==> src/rtl/pulse_meas_pkg.sv <==
// Shared definitions for the pulse-width measurement path.
// Holds the default measured width, FSM state encoding and result sizing.
// No logic; imported by the interface, FIFO and top.
package pulse_meas_pkg;

  // Default width of a measured value; counter saturates at 2^W-1.
  localparam int PW_DEFAULT = 6;

  // Measurement FSM: waiting for a high run, or inside one.
  typedef enum logic {
    IDLE = 1'b0,
    HIGH = 1'b1
  } state_t;

  // A queued result is {width, ovf}.
  function automatic int res_w(input int w);
    return w + 1;
  endfunction

endpackage

==> src/rtl/pulse_meas_if.sv <==
// Result stream of the pulse meter: valid/ready with width and overflow flag.
// The producer holds width/ovf stable while valid is high and ready is low.
// master = meter side, slave = consumer side.
interface pulse_meas_if
  import pulse_meas_pkg::*;
#(
  parameter int WIDTH = PW_DEFAULT
);
  logic             out_valid;
  logic             out_ready;
  logic [WIDTH-1:0] out_width;
  logic             out_ovf;

  modport master (output out_valid, output out_width, output out_ovf, input out_ready);
  modport slave  (input out_valid, input out_width, input out_ovf, output out_ready);
endinterface

==> src/rtl/pulse_meas_fifo.sv <==
// Generic first-word-fall-through synchronous FIFO, 2^AW entries of DW bits.
// Latency: a push at edge t is visible at head (empty=0) right after edge t.
// Backpressure: a push while full is accepted only if a pop happens the same cycle.
module pulse_meas_fifo #(
  parameter int DW = 8,
  parameter int AW = 2
) (
  input  logic          clk,
  input  logic          rst,
  input  logic          push,
  input  logic [DW-1:0] push_dat,
  input  logic          pop,
  output logic [DW-1:0] head,
  output logic          full,
  output logic          empty
);
  logic [DW-1:0] mem [2**AW];
  logic [AW:0]   wr_ptr;
  logic [AW:0]   rd_ptr;
  logic          wr_en;
  logic          rd_en;

  // A pop frees the head slot in the same edge, so a full FIFO can still take a push.
  assign rd_en = pop & ~empty;
  assign wr_en = push & (~full | rd_en);

  assign empty = (wr_ptr == rd_ptr);
  assign full  = (wr_ptr[AW] != rd_ptr[AW]) && (wr_ptr[AW-1:0] == rd_ptr[AW-1:0]);
  assign head  = mem[rd_ptr[AW-1:0]];

  // Storage write; contents need no reset since empty masks them.
  always_ff @(posedge clk) begin
    if (wr_en) mem[wr_ptr[AW-1:0]] <= push_dat;
  end

  // Read/write pointers with an extra wrap bit to tell full from empty.
  always_ff @(posedge clk) begin
    if (rst) begin
      wr_ptr <= '0;
      rd_ptr <= '0;
    end else begin
      if (wr_en) wr_ptr <= wr_ptr + 1'b1;
      if (rd_en) rd_ptr <= rd_ptr + 1'b1;
    end
  end

endmodule

==> src/rtl/pulse_meas.sv <==
// Measures the high width of each strobe run, filters glitches, queues {width, ovf}.
// Latency: result visible at the head one cycle after the run's first low sample.
// Backpressure: results arriving at a full FIFO without a same-cycle pop are dropped and counted.
module pulse_meas
  import pulse_meas_pkg::*;
#(
  parameter int WIDTH      = PW_DEFAULT,
  parameter int MIN_WIDTH  = 1,
  parameter int DEPTH_LOG2 = 2
) (
  input  logic         clk,
  input  logic         rst,
  input  logic         pulse_in,
  input  logic         clear_stats,
  pulse_meas_if.master res,
  output logic         busy,
  output logic [7:0]   drop_cnt,
  output logic [7:0]   glitch_cnt,
  output logic         drop_sticky
);
  localparam int               RW      = res_w(WIDTH);
  localparam logic [WIDTH-1:0] CNT_MAX = '1;
  localparam logic [WIDTH:0]   MIN_W   = (WIDTH+1)'(MIN_WIDTH);

  state_t           state, state_nxt;
  logic [WIDTH-1:0] cnt, cnt_nxt;
  logic             ovf, ovf_nxt;
  logic             run_end;
  logic             long_enough;
  logic             push_req, glitch, drop, push, pop;
  logic             fifo_full, fifo_empty;
  logic [RW-1:0]    head;

  // FSM, width counter and overflow flag registers.
  always_ff @(posedge clk) begin
    if (rst) begin
      state <= IDLE;
      cnt   <= '0;
      ovf   <= 1'b0;
    end else begin
      state <= state_nxt;
      cnt   <= cnt_nxt;
      ovf   <= ovf_nxt;
    end
  end

  // Next-state: start a run on a high sample, count while high, end on first low sample.
  always_comb begin
    state_nxt = state;
    cnt_nxt   = cnt;
    ovf_nxt   = ovf;
    run_end   = 1'b0;
    case (state)
      IDLE: begin
        if (pulse_in) begin
          state_nxt = HIGH;
          cnt_nxt   = {{(WIDTH-1){1'b0}}, 1'b1};
          ovf_nxt   = 1'b0;
        end
      end
      HIGH: begin
        if (pulse_in) begin
          if (cnt == CNT_MAX) ovf_nxt = 1'b1;
          else                cnt_nxt = cnt + 1'b1;
        end else begin
          run_end   = 1'b1;
          state_nxt = IDLE;
        end
      end
      default: state_nxt = IDLE;
    endcase
  end

  assign busy        = (state == HIGH);
  assign long_enough = ({1'b0, cnt} >= MIN_W);
  assign push_req    = run_end & long_enough;
  assign glitch      = run_end & ~long_enough;
  assign pop         = res.out_valid & res.out_ready;
  assign drop        = push_req & fifo_full & ~pop;
  assign push        = push_req & ~drop;

  pulse_meas_fifo #(
    .DW (RW),
    .AW (DEPTH_LOG2)
  ) u_fifo (
    .clk      (clk),
    .rst      (rst),
    .push     (push),
    .push_dat ({cnt, ovf}),
    .pop      (pop),
    .head     (head),
    .full     (fifo_full),
    .empty    (fifo_empty)
  );

  // Head fields are masked while empty so an idle output reads zero.
  assign res.out_valid = ~fifo_empty;
  assign res.out_width = fifo_empty ? '0 : head[RW-1:1];
  assign res.out_ovf   = fifo_empty ? 1'b0 : head[0];

  // Saturating statistics; clear_stats wins over a same-cycle increment.
  always_ff @(posedge clk) begin
    if (rst || clear_stats) begin
      drop_cnt    <= '0;
      glitch_cnt  <= '0;
      drop_sticky <= 1'b0;
    end else begin
      if (drop && drop_cnt != 8'hFF)     drop_cnt   <= drop_cnt + 1'b1;
      if (glitch && glitch_cnt != 8'hFF) glitch_cnt <= glitch_cnt + 1'b1;
      if (drop)                          drop_sticky <= 1'b1;
    end
  end

endmodule
==> src/flat_wrapper.sv <==
// flat-port wrapper written by rule: the top's interface ports become plain ports
module pulse_meas_flat import pulse_meas_pkg::*;
#(
  parameter int WIDTH      = PW_DEFAULT,
  parameter int MIN_WIDTH  = 1,
  parameter int DEPTH_LOG2 = 2
)
  (clk, rst, pulse_in, clear_stats, busy, drop_cnt, glitch_cnt, drop_sticky, res_out_valid, res_out_width, res_out_ovf, res_out_ready);
  pulse_meas_if #(.WIDTH(WIDTH)) res_i ();
  input  logic clk;
  input  logic rst;
  input  logic pulse_in;
  input  logic clear_stats;
  output logic busy;
  output logic [7:0] drop_cnt;
  output logic [7:0] glitch_cnt;
  output logic drop_sticky;
  output wire logic [$bits(res_i.out_valid)-1:0] res_out_valid;
  output wire logic [$bits(res_i.out_width)-1:0] res_out_width;
  output wire logic [$bits(res_i.out_ovf)-1:0] res_out_ovf;
  input wire logic [$bits(res_i.out_ready)-1:0] res_out_ready;
  assign res_out_valid = res_i.out_valid;
  assign res_out_width = res_i.out_width;
  assign res_out_ovf = res_i.out_ovf;
  assign res_i.out_ready = res_out_ready;
  pulse_meas #(.WIDTH(WIDTH), .MIN_WIDTH(MIN_WIDTH), .DEPTH_LOG2(DEPTH_LOG2)) u_core (.clk(clk), .rst(rst), .pulse_in(pulse_in), .clear_stats(clear_stats), .res(res_i), .busy(busy), .drop_cnt(drop_cnt), .glitch_cnt(glitch_cnt), .drop_sticky(drop_sticky));
endmodule
==> config.mk <==
export PLATFORM = asap7
export DESIGN_NAME = pulse_meas_flat
export DESIGN_NICKNAME = d
export VERILOG_FILES = /design/src/rtl/pulse_meas_pkg.sv /design/src/rtl/pulse_meas_if.sv /design/src/rtl/pulse_meas_fifo.sv /design/src/rtl/pulse_meas.sv /design/src/flat_wrapper.sv
export SDC_FILE = /design/constraint.sdc
export NUM_CORES = 1
export LEC_CHECK = 0
export ABC_AREA = 1
export BUFFER_PORTS_ARGS = -buffer_cell BUFx2_ASAP7_75t_R
export CORE_UTILIZATION = 49
export CORNER = TC
export CTS_BUF_LIST = BUFx8_ASAP7_75t_R
export DETAILED_ROUTE_END_ITERATION = 10
export PLACE_DENSITY = 0.8
export RECOVER_POWER = 25
export SLEW_MARGIN = 20
export SYNTH_ARGS = -nofsm -noshare
export SYNTH_HDL_FRONTEND = slang
export SYNTH_SLANG_ARGS = --single-unit
==> constraint.sdc <==
# times in ps, capacitances in fF
create_clock -name clk -period 585 [get_ports clk]
set_input_delay 29.25 -clock clk [delete_from_list [all_inputs] [get_ports clk]]
set_output_delay 29.25 -clock clk [all_outputs]
set_load 0.5 [all_outputs]
==> results.py, run 1 <==
metrics = {
    "die": {
        "design.core.area_um2": 106,
        "die-width_um": 12.4,
        "die_h_um": 12.4,
        "ios": 31,
        "die_area_um2": 154,
        "initial_utilization_pct": 50.0,
        "placement_rows": 38,
    },
    "power": {
        "max_vdd_drop_uv": 1640,
        "static-leakage-power_nw": 53.1,
        "power_density_nw_per_um2": 4500,
    },
    "route": {
        "detailroute.wirelength.m3_um": 376,
        "vias_per_instance": 6.15,
        "residual_antenna_violating_net_count_after_detailed_routing": 0,
        "m2Wirelength_um": 338,
        "finalWirelength_um": 789,
        "drc": 0,
        "m4_wire_length_um": 57,
        "vias": 3137,
        "post_drt_wl_per_cell_um": 1.55,
        "dr.first_iter.drc_count": 28,
        "detailedRoute.firstPassIterationCount": 4,
    },
    "sta": {
        "final_hold_viol_count": 0,
        "fin_setup_tns_ps": 0,
        "unrepaired_setup_endpoints_after_global_routing": "no",
        "fmax_ghz": 2.79,
        "timing.final.ws_setup_ps": 227,
        "final.setup_skew_ps": 2.53,
        "worst_slew_margin_rel_pct": 45.0,
        "minimum_period_implied_by_the_final_worst_setup_slack_ps": 358,
        "report.final.slew_viol_count": 0,
        "layout_worst_path_cycle_share_pct": 61.2,
        "setup_viol_count_final": 0,
        "worst-slew-pin-transition_ps": 176,
    },
    "setup_path": {
        "cp-end-kind": "primary output",
        "r2r_slack_ps": 261,
        "reg2regPathDepth": 6,
        "critPathKind": "flip-flop to primary output",
        "critical_path.reg2reg.startpoint": "u_core.cnt[2]$_SDFFE_PP0P_",
        "crit_path_max_fanout": 15,
        "arrival_time_of_data_at_the_critical_path_endpoint_ps": 329,
        "r2r-end": "u_core.u_fifo.wr_ptr[2]$_SDFFE_PP0P_",
        "worst-endpoint-required_ps": 556,
        "category_of_the_worst_setup_path_launch_point": "flip-flop",
    },
    "synth": {
        "mappedNetlistArea_um2": 53.2,
        "yosys_warnings": 1,
        "synthTopCellsByArea": "DFFHQNx1_ASAP7_75t_R, OAI21x1_ASAP7_75t_R, OA21x2_ASAP7_75t_R",
        "yosys.area.top_type": "DFFHQNx1_ASAP7_75t_R",
        "synth_fp_nets": 412,
        "synth-seq-cells": 61,
        "synth_area_per_cell_um2": 0.131,
        "synthCells": 407,
        "synth_commonest_cells": "INVx1_ASAP7_75t_R, DFFHQNx1_ASAP7_75t_R, OAI21x1_ASAP7_75t_R, NAND2x1_ASAP7_75t_R, OA21x2_ASAP7_75t_R",
        "synth_seq_area_share_pct": 33.5,
        "synth.most_common_cell": "INVx1_ASAP7_75t_R",
        "synth_top_flop_cell": "DFFHQNx1_ASAP7_75t_R",
        "postSynth.asyncResetShare_pct": 0,
        "proportion_of_netlist_area_held_by_the_largest_area_contributor_pct": 33.5,
        "synth_cell_type_count": 26,
    },
    "clocking": {
        "ctsLongestPathBuffers": 2,
        "post_cts_resize_count": 0,
        "sinks_on_the_clock_net": 61,
        "clock_tree.root_cell": "BUFx8_ASAP7_75t_R",
        "cts-buffers-inserted": 9,
        "tritoncts": "done",
        "cts.htree.levels": 3,
        "cts_post_setup_buffers_inserted": 0,
        "clock_latency_ps": 53,
        "ctsHoldBuffers": 0,
        "clk_slew_on_worst_s_h_paths_ps": 14,
    },
    "grt": {
        "routing_usage_on_m3_pct": 13.5,
        "grt_pass1_vias": 3150,
        "grt_util_all_layers_pct": 6.93,
        "grt_first_pass_wirelength_um": 1380,
        "busiest_layer": "M2",
        "grt_use_m2_pct": 15.6,
        "overflow": 0,
        "groute.layer.m4.usage_pct": 2.68,
        "largest_net_degree_at_the_start_of_global_routing": 17,
    },
    "final_layout": {
        "drive_above_1_share_pct": 31.3,
        "antenna_cells_inserted": 0,
        "number_of_filler_cells_placed_in_the_layout": 532,
        "syn2layout_area_growth_pct": 7.51,
        "finalNetCount": 434,
    },
    "outcome": {
        "run_status": "complete, no violations",
    },
    "placement": {
        "dp_hpwl_um": 593,
        "buffer_ports.inserted": 30,
        "dpl_worst_slack_ps": 255,
        "gp_congestion": 0.530,
    },
    "run": {
        "cap_violations": 0,
    },
    "worst_hold_path": {
        "worstHoldEndpoint": "u_core.u_fifo.rd_ptr[2]$_SDFFE_PP0P_",
        "launch_instance_of_the_worst_min_delay_path": "rst",
        "worstHoldPathType": "input port to flip-flop",
        "min_path_cells": 2,
    },
}
[logic make-up (layout without fill, tap and decap cells)]
| group | count (synthesis) | in the layout | share of synthesized area, % |
|---|---|---|---|
| XOR/XNOR | 19 | 19 | 5.79 |
| AND/OR/NAND/NOR | 119 | 119 | 25.2 |
| buffers and inverters | 87 | 114 | 10.3 |
| AO/OA/AOI/OAI | 121 | 121 | 25.3 |
| flip-flops | 61 | 61 | 33.5 |
[cell type report]
type                    instances  area [µm²]  share of cell area, %
clock inverters                 7       0.496                  0.867
multi-input cells             259        29.9                   52.3
inverters                      68        2.99                   5.23
flip-flops and latches         61        17.8                   31.1
repair buffers                 30        2.19                   3.83
clock buffers                   9        1.57                   2.76
well taps                      76        2.22                   3.88
[per-stage QoR]
stage	hold slack, ps	total power, mW	cells	utilization [%]	instance area [µm²]
final	6.13	0.257	510	53.7	57.2
after global routing	6.16	0.264	510	53.7	57.2
after global placement	53.5	0.156	494	51.8	55.1
after floorplan	39.2	0.154	407	-	53.2
after CTS	6.35	0.259	510	53.7	57.2
after detailed placement	53.9	0.156	494	51.8	55.1
[worst max-delay path, stage by stage (launching register included)]
cell	delay (ps)
DFFHQNx1_ASAP7_75t_R	98
INVx1_ASAP7_75t_R	71
OA21x2_ASAP7_75t_R	43
OA21x2_ASAP7_75t_R	18
OA21x2_ASAP7_75t_R	24
BUFx2_ASAP7_75t_R	18
[where the power goes]
part           switching (mW)  leakage [nW]  internal, mW
Combinational          0.0122          37.1       0.00936
Sequential            0.00285          13.4         0.127
Clock                  0.0492          2.66        0.0562
Total                  0.0643          53.1         0.193
[state kept, by name (all words and copies together) (netlist names), named ones only]
signal	count
u_core.drop_cnt	8
u_core.u_fifo.rd_ptr	3
u_core.drop_sticky	1
u_core.cnt	6
u_core.u_fifo.mem	28
u_core.u_fifo.wr_ptr	3
u_core.glitch_cnt	8
u_core.ovf	1
u_core.busy	1
[worst max path at each step]
stage,start,end,slack (ps),cells past startpoint
floorplan,u_core.glitch_cnt[1]$_SDFFE_PP0P_,u_core.glitch_cnt[0]$_SDFFE_PP0P_,320,7
global placement,u_core.cnt[5]$_SDFFE_PP0P_,u_core.u_fifo.wr_ptr[2]$_SDFFE_PP0P_,261,6
detailed placement,u_core.cnt[5]$_SDFFE_PP0P_,u_core.u_fifo.wr_ptr[2]$_SDFFE_PP0P_,255,6
CTS,flip-flop,res_out_width[5],223,5
global route,flip-flop,res_out_width[5],211,5
finish,flip-flop,res_out_width[5],227,5
[routing by layer]
layer	vias up	share of wire, %
M6	0	0
M4	21	7.2
M2	1693	43
M3	105	48
M7	-	0
M5	0	2.0
M1	1318	-
[cell usage in the layout, fill, tap and decap left out]
master and count:
INVx1_ASAP7_75t_R 67, DFFHQNx1_ASAP7_75t_R 61, OAI21x1_ASAP7_75t_R 50, NAND2x1_ASAP7_75t_R 41, OA21x2_ASAP7_75t_R 39, BUFx2_ASAP7_75t_R 30
AOI21x1_ASAP7_75t_R 29, NOR2x1_ASAP7_75t_R 29, NAND2x2_ASAP7_75t_R 17, XOR2x2_ASAP7_75t_R 14, NAND3x1_ASAP7_75t_R 12, BUFx8_ASAP7_75t_R 9
AND2x2_ASAP7_75t_R 8, INVx2_ASAP7_75t_R 5, NAND3x2_ASAP7_75t_R 4, NOR2x2_ASAP7_75t_R 3, XNOR2x2_ASAP7_75t_R 3, AO21x1_ASAP7_75t_R 3
XOR2x1_ASAP7_75t_R 2, OR3x1_ASAP7_75t_R 2, OR4x2_ASAP7_75t_R 1, AND3x1_ASAP7_75t_R 1, NOR3x1_ASAP7_75t_R 1, INVx5_ASAP7_75t_R 1
INVx4_ASAP7_75t_R 1, INVx3_ASAP7_75t_R 1
Note: power is estimated with default switching activity, not from simulation.
==> run 2, diff against run 1 <==
--- a/config.mk
+++ b/config.mk
@@ -5,13 +5,13 @@
 export SDC_FILE = /design/constraint.sdc
 export NUM_CORES = 1
 export LEC_CHECK = 0
-export ABC_AREA = 1
+export ABC_AREA = 0
 export BUFFER_PORTS_ARGS = -buffer_cell BUFx2_ASAP7_75t_R
 export CORE_UTILIZATION = 49
 export CORNER = TC
 export CTS_BUF_LIST = BUFx8_ASAP7_75t_R
 export DETAILED_ROUTE_END_ITERATION = 10
-export PLACE_DENSITY = 0.8
+export PLACE_DENSITY = 0.83
 export RECOVER_POWER = 25
 export SLEW_MARGIN = 20
 export SYNTH_ARGS = -nofsm -noshare
==> constraint.sdc (replaced) <==
# times in ps, capacitances in fF
create_clock -name clk -period 320 [get_ports clk]
set_input_delay 16 -clock clk [delete_from_list [all_inputs] [get_ports clk]]
set_output_delay 16 -clock clk [all_outputs]
set_load 0.5 [all_outputs]
==> results.py, run 2 <==
metrics = {
    "clocking": {
        "tritoncts": "done",
        "sinks_on_the_clock_net": 61,
        "cts-buffers-inserted": 9,
        "ctsLongestPathBuffers": 2,
        "post_cts_resize_count": 0,
        "cts.htree.levels": 3,
        "clk_slew_on_worst_s_h_paths_ps": 13,
        "clock_latency_ps": 51,
        "cts_post_setup_buffers_inserted": 0,
        "clock_tree.root_cell": "BUFx8_ASAP7_75t_R",
    },
    "final_layout": {
        "seq_area_um2": 17.8,
        "largest_reg_flops": 28,
        "antenna_cells_inserted": 0,
        "syn2layout_area_growth_pct": 12.3,
        "layout_common_cells": "DFFHQNx1_ASAP7_75t_R, INVx1_ASAP7_75t_R, NAND2x1_ASAP7_75t_R",
        "final_common_cell": "DFFHQNx1_ASAP7_75t_R",
        "drive_above_1_share_pct": 38.6,
        "area_of_combinational_cells_with_multiple_inputs_um2": 21.6,
        "number_of_filler_cells_placed_in_the_layout": 437,
        "finalNetCount": 375,
    },
    "route": {
        "drc": 0,
        "residual_antenna_violating_net_count_after_detailed_routing": 0,
        "m4_wire_length_um": 62,
        "vias_per_instance": 6.33,
        "post_drt_wl_per_cell_um": 1.58,
        "m2Wirelength_um": 282,
        "finalWirelength_um": 690,
        "vias": 2772,
        "detailedRoute.firstPassIterationCount": 2,
        "dr.first_iter.drc_count": 101,
        "detailroute.wirelength.m3_um": 334,
    },
    "synth": {
        "mappedNetlistArea_um2": 43.1,
        "synthTopCellsByArea": "DFFHQNx1_ASAP7_75t_R, NAND2x1_ASAP7_75t_R, OA21x2_ASAP7_75t_R",
        "yosys_warnings": 1,
        "synth-seq-cells": 61,
        "synth_cell_type_count": 29,
        "proportion_of_netlist_area_held_by_the_largest_area_contributor_pct": 41.3,
        "yosys.area.top_type": "DFFHQNx1_ASAP7_75t_R",
        "synth_commonest_cells": "DFFHQNx1_ASAP7_75t_R, INVx1_ASAP7_75t_R, NAND2x1_ASAP7_75t_R, OA21x2_ASAP7_75t_R, AND2x2_ASAP7_75t_R",
        "synth_top_flop_cell": "DFFHQNx1_ASAP7_75t_R",
        "synthCells": 337,
        "synth_area_per_cell_um2": 0.128,
        "synth_fp_nets": 342,
        "postSynth.asyncResetShare_pct": 0,
        "synth_seq_area_share_pct": 41.3,
        "synth.most_common_cell": "DFFHQNx1_ASAP7_75t_R",
    },
    "setup_path": {
        "reg2regPathDepth": 5,
        "crit_path_max_fanout": 12,
        "worst-endpoint-required_ps": 363,
        "critical_path.reg2reg.startpoint": "u_core.u_fifo.rd_ptr[2]$_SDFFE_PP0P_",
        "arrival_time_of_data_at_the_critical_path_endpoint_ps": 346,
        "critPathKind": "flip-flop to flip-flop",
        "r2r_slack_ps": 17,
        "category_of_the_worst_setup_path_launch_point": "flip-flop",
        "r2r-end": "u_core.u_fifo.mem[0][3]$_DFFE_PP_",
        "cp-end-kind": "flip-flop",
    },
    "grt": {
        "grt_use_m2_pct": 15.5,
        "grt_util_all_layers_pct": 7.03,
        "grt_first_pass_wirelength_um": 1160,
        "groute.layer.m4.usage_pct": 3.35,
        "busiest_layer": "M2",
        "largest_net_degree_at_the_start_of_global_routing": 29,
        "overflow": 0,
        "grt_pass1_vias": 2690,
        "routing_usage_on_m3_pct": 13.9,
    },
    "sta": {
        "worst_slew_margin_rel_pct": 66.3,
        "fmax_ghz": 3.30,
        "unrepaired_setup_endpoints_after_global_routing": "no",
        "report.final.slew_viol_count": 0,
        "whs_ps": 6.90,
        "fin_setup_tns_ps": 0,
        "timing.final.ws_setup_ps": 17.2,
        "final.setup_skew_ps": 2.09,
        "worst-slew-pin-transition_ps": 108,
        "setup_viol_count_final": 0,
        "layout_worst_path_cycle_share_pct": 94.6,
        "minimum_period_implied_by_the_final_worst_setup_slack_ps": 303,
        "final_hold_viol_count": 0,
    },
    "die": {
        "placement_rows": 34,
        "design.core.area_um2": 85.8,
        "die_h_um": 11.4,
        "die_area_um2": 129,
        "initial_utilization_pct": 50.3,
        "die-width_um": 11.4,
        "ios": 31,
    },
    "placement": {
        "buffer_ports.inserted": 30,
        "gp_congestion": 0.536,
        "dp_hpwl_um": 524,
        "dpl_worst_slack_ps": 15.0,
    },
    "power": {
        "power_density_nw_per_um2": 10300,
        "static-leakage-power_nw": 48.6,
        "max_vdd_drop_uv": 2990,
    },
    "run": {
        "cap_violations": 0,
    },
    "worst_hold_path": {
        "min_path_cells": 3,
        "launch_instance_of_the_worst_min_delay_path": "res_out_ready",
        "worstHoldPathType": "input port to flip-flop",
    },
    "outcome": {
        "run_status": "complete, no violations",
    },
}
-- run 2: cell types whose count changed after synthesis, sizes merged, moves of 12 or more --
cell | before | now
NAND2 | 58 | 38
INV | 68 | 44
NOR2 | 32 | 9
OA211 | 0 | 17
XOR2 | 16 | 3
NAND3 | 16 | 1
AND3 | 1 | 15
AND2 | 8 | 25
OAI21 | 50 | 4
AOI21 | 29 | 17
-- run 2: through the flow --
stage          cell area (µm²)  total power, mW  util, %  cells
6_report                  48.4            0.498     56.4    438
5_1_grt                   48.4            0.510     56.4    438
4_1_cts                   48.4            0.500     56.5    438
3_5_place_dp              46.5            0.325     54.2    425
3_3_place_gp              46.5            0.323     54.2    425
2_1_floorplan             43.1            0.316        -    337
-- run 2: report_power, final --
group / total (mW) / internal [mW] / switching [mW]
Sequential: 0.264 / 0.251 / 0.0126
Combinational: 0.0545 / 0.0321 / 0.0224
Clock: 0.179 / 0.106 / 0.0735
Total: 0.498 / 0.389 / 0.108
-- run 2: routing by layer --
metal  up-vias  part of all wire [%]
M1        1169                     -
M2        1485                    41
M3         108                    48
M4          10                   9.0
M5           0                   1.3
M6           0                     0
M7           -                     0
-- run 2: how the worst max path moves through the flow --
| stage | from | to | slack (ps) | cells after the start |
|---|---|---|---|---|
| after global placement | u_core.u_fifo.rd_ptr[2]$_SDFFE_PP0P_ | u_core.u_fifo.wr_ptr[2]$_SDFFE_PP0P_ | 21 | 5 |
| after detailed placement | u_core.u_fifo.rd_ptr[2]$_SDFFE_PP0P_ | u_core.u_fifo.wr_ptr[2]$_SDFFE_PP0P_ | 15 | 5 |
| after global routing | u_core.u_fifo.rd_ptr[2]$_SDFFE_PP0P_ | u_core.u_fifo.mem[0][5]$_DFFE_PP_ | 8 | 5 |
| after CTS | u_core.u_fifo.rd_ptr[2]$_SDFFE_PP0P_ | u_core.u_fifo.mem[0][0]$_DFFE_PP_ | 17 | 5 |
| final | u_core.u_fifo.rd_ptr[2]$_SDFFE_PP0P_ | u_core.u_fifo.mem[0][3]$_DFFE_PP_ | 17 | 5 |
| after floorplan | u_core.u_fifo.wr_ptr[1]$_SDFFE_PP0P_ | u_core.drop_cnt[2]$_SDFFE_PP0P_ | 37 | 6 |
-- run 2: repair_timing --
item                                    4_1_cts  5_1_grt
endpoints found under the setup margin        0        0
hold buffers                                  2        0
endpoints found under the hold margin         3        0
-- run 2: cells by family (layout without fill, tap and decap cells) --
| family | after synthesis | in the layout | share of synthesized area, % |
|---|---|---|---|
| AO/OA/AOI/OAI | 72 | 72 | 18.1 |
| XOR/XNOR | 13 | 13 | 4.94 |
| buffers and inverters | 65 | 98 | 8.53 |
| flip-flops | 61 | 61 | 41.3 |
| AND/OR/NAND/NOR | 126 | 126 | 27.1 |
-- run 2: layout make-up --
cell class / count / area share, %
inverter: 44 / 3.98
sequential: 61 / 36.7
tap: 68 / 4.10
multi-input combinational: 211 / 44.7
timing repair buffer: 43 / 6.78
clock inverter: 1 / 0.0904
clock buffer: 10 / 3.61
-- run 2: critical path, stage by stage (launching register included) --
cell and delay (ps):
DFFHQNx1_ASAP7_75t_R 63, XNOR2x2_ASAP7_75t_R 41, OR4x1_ASAP7_75t_R 69, NAND2x1_ASAP7_75t_R 45
OR3x1_ASAP7_75t_R 56, AOI21x1_ASAP7_75t_R 17
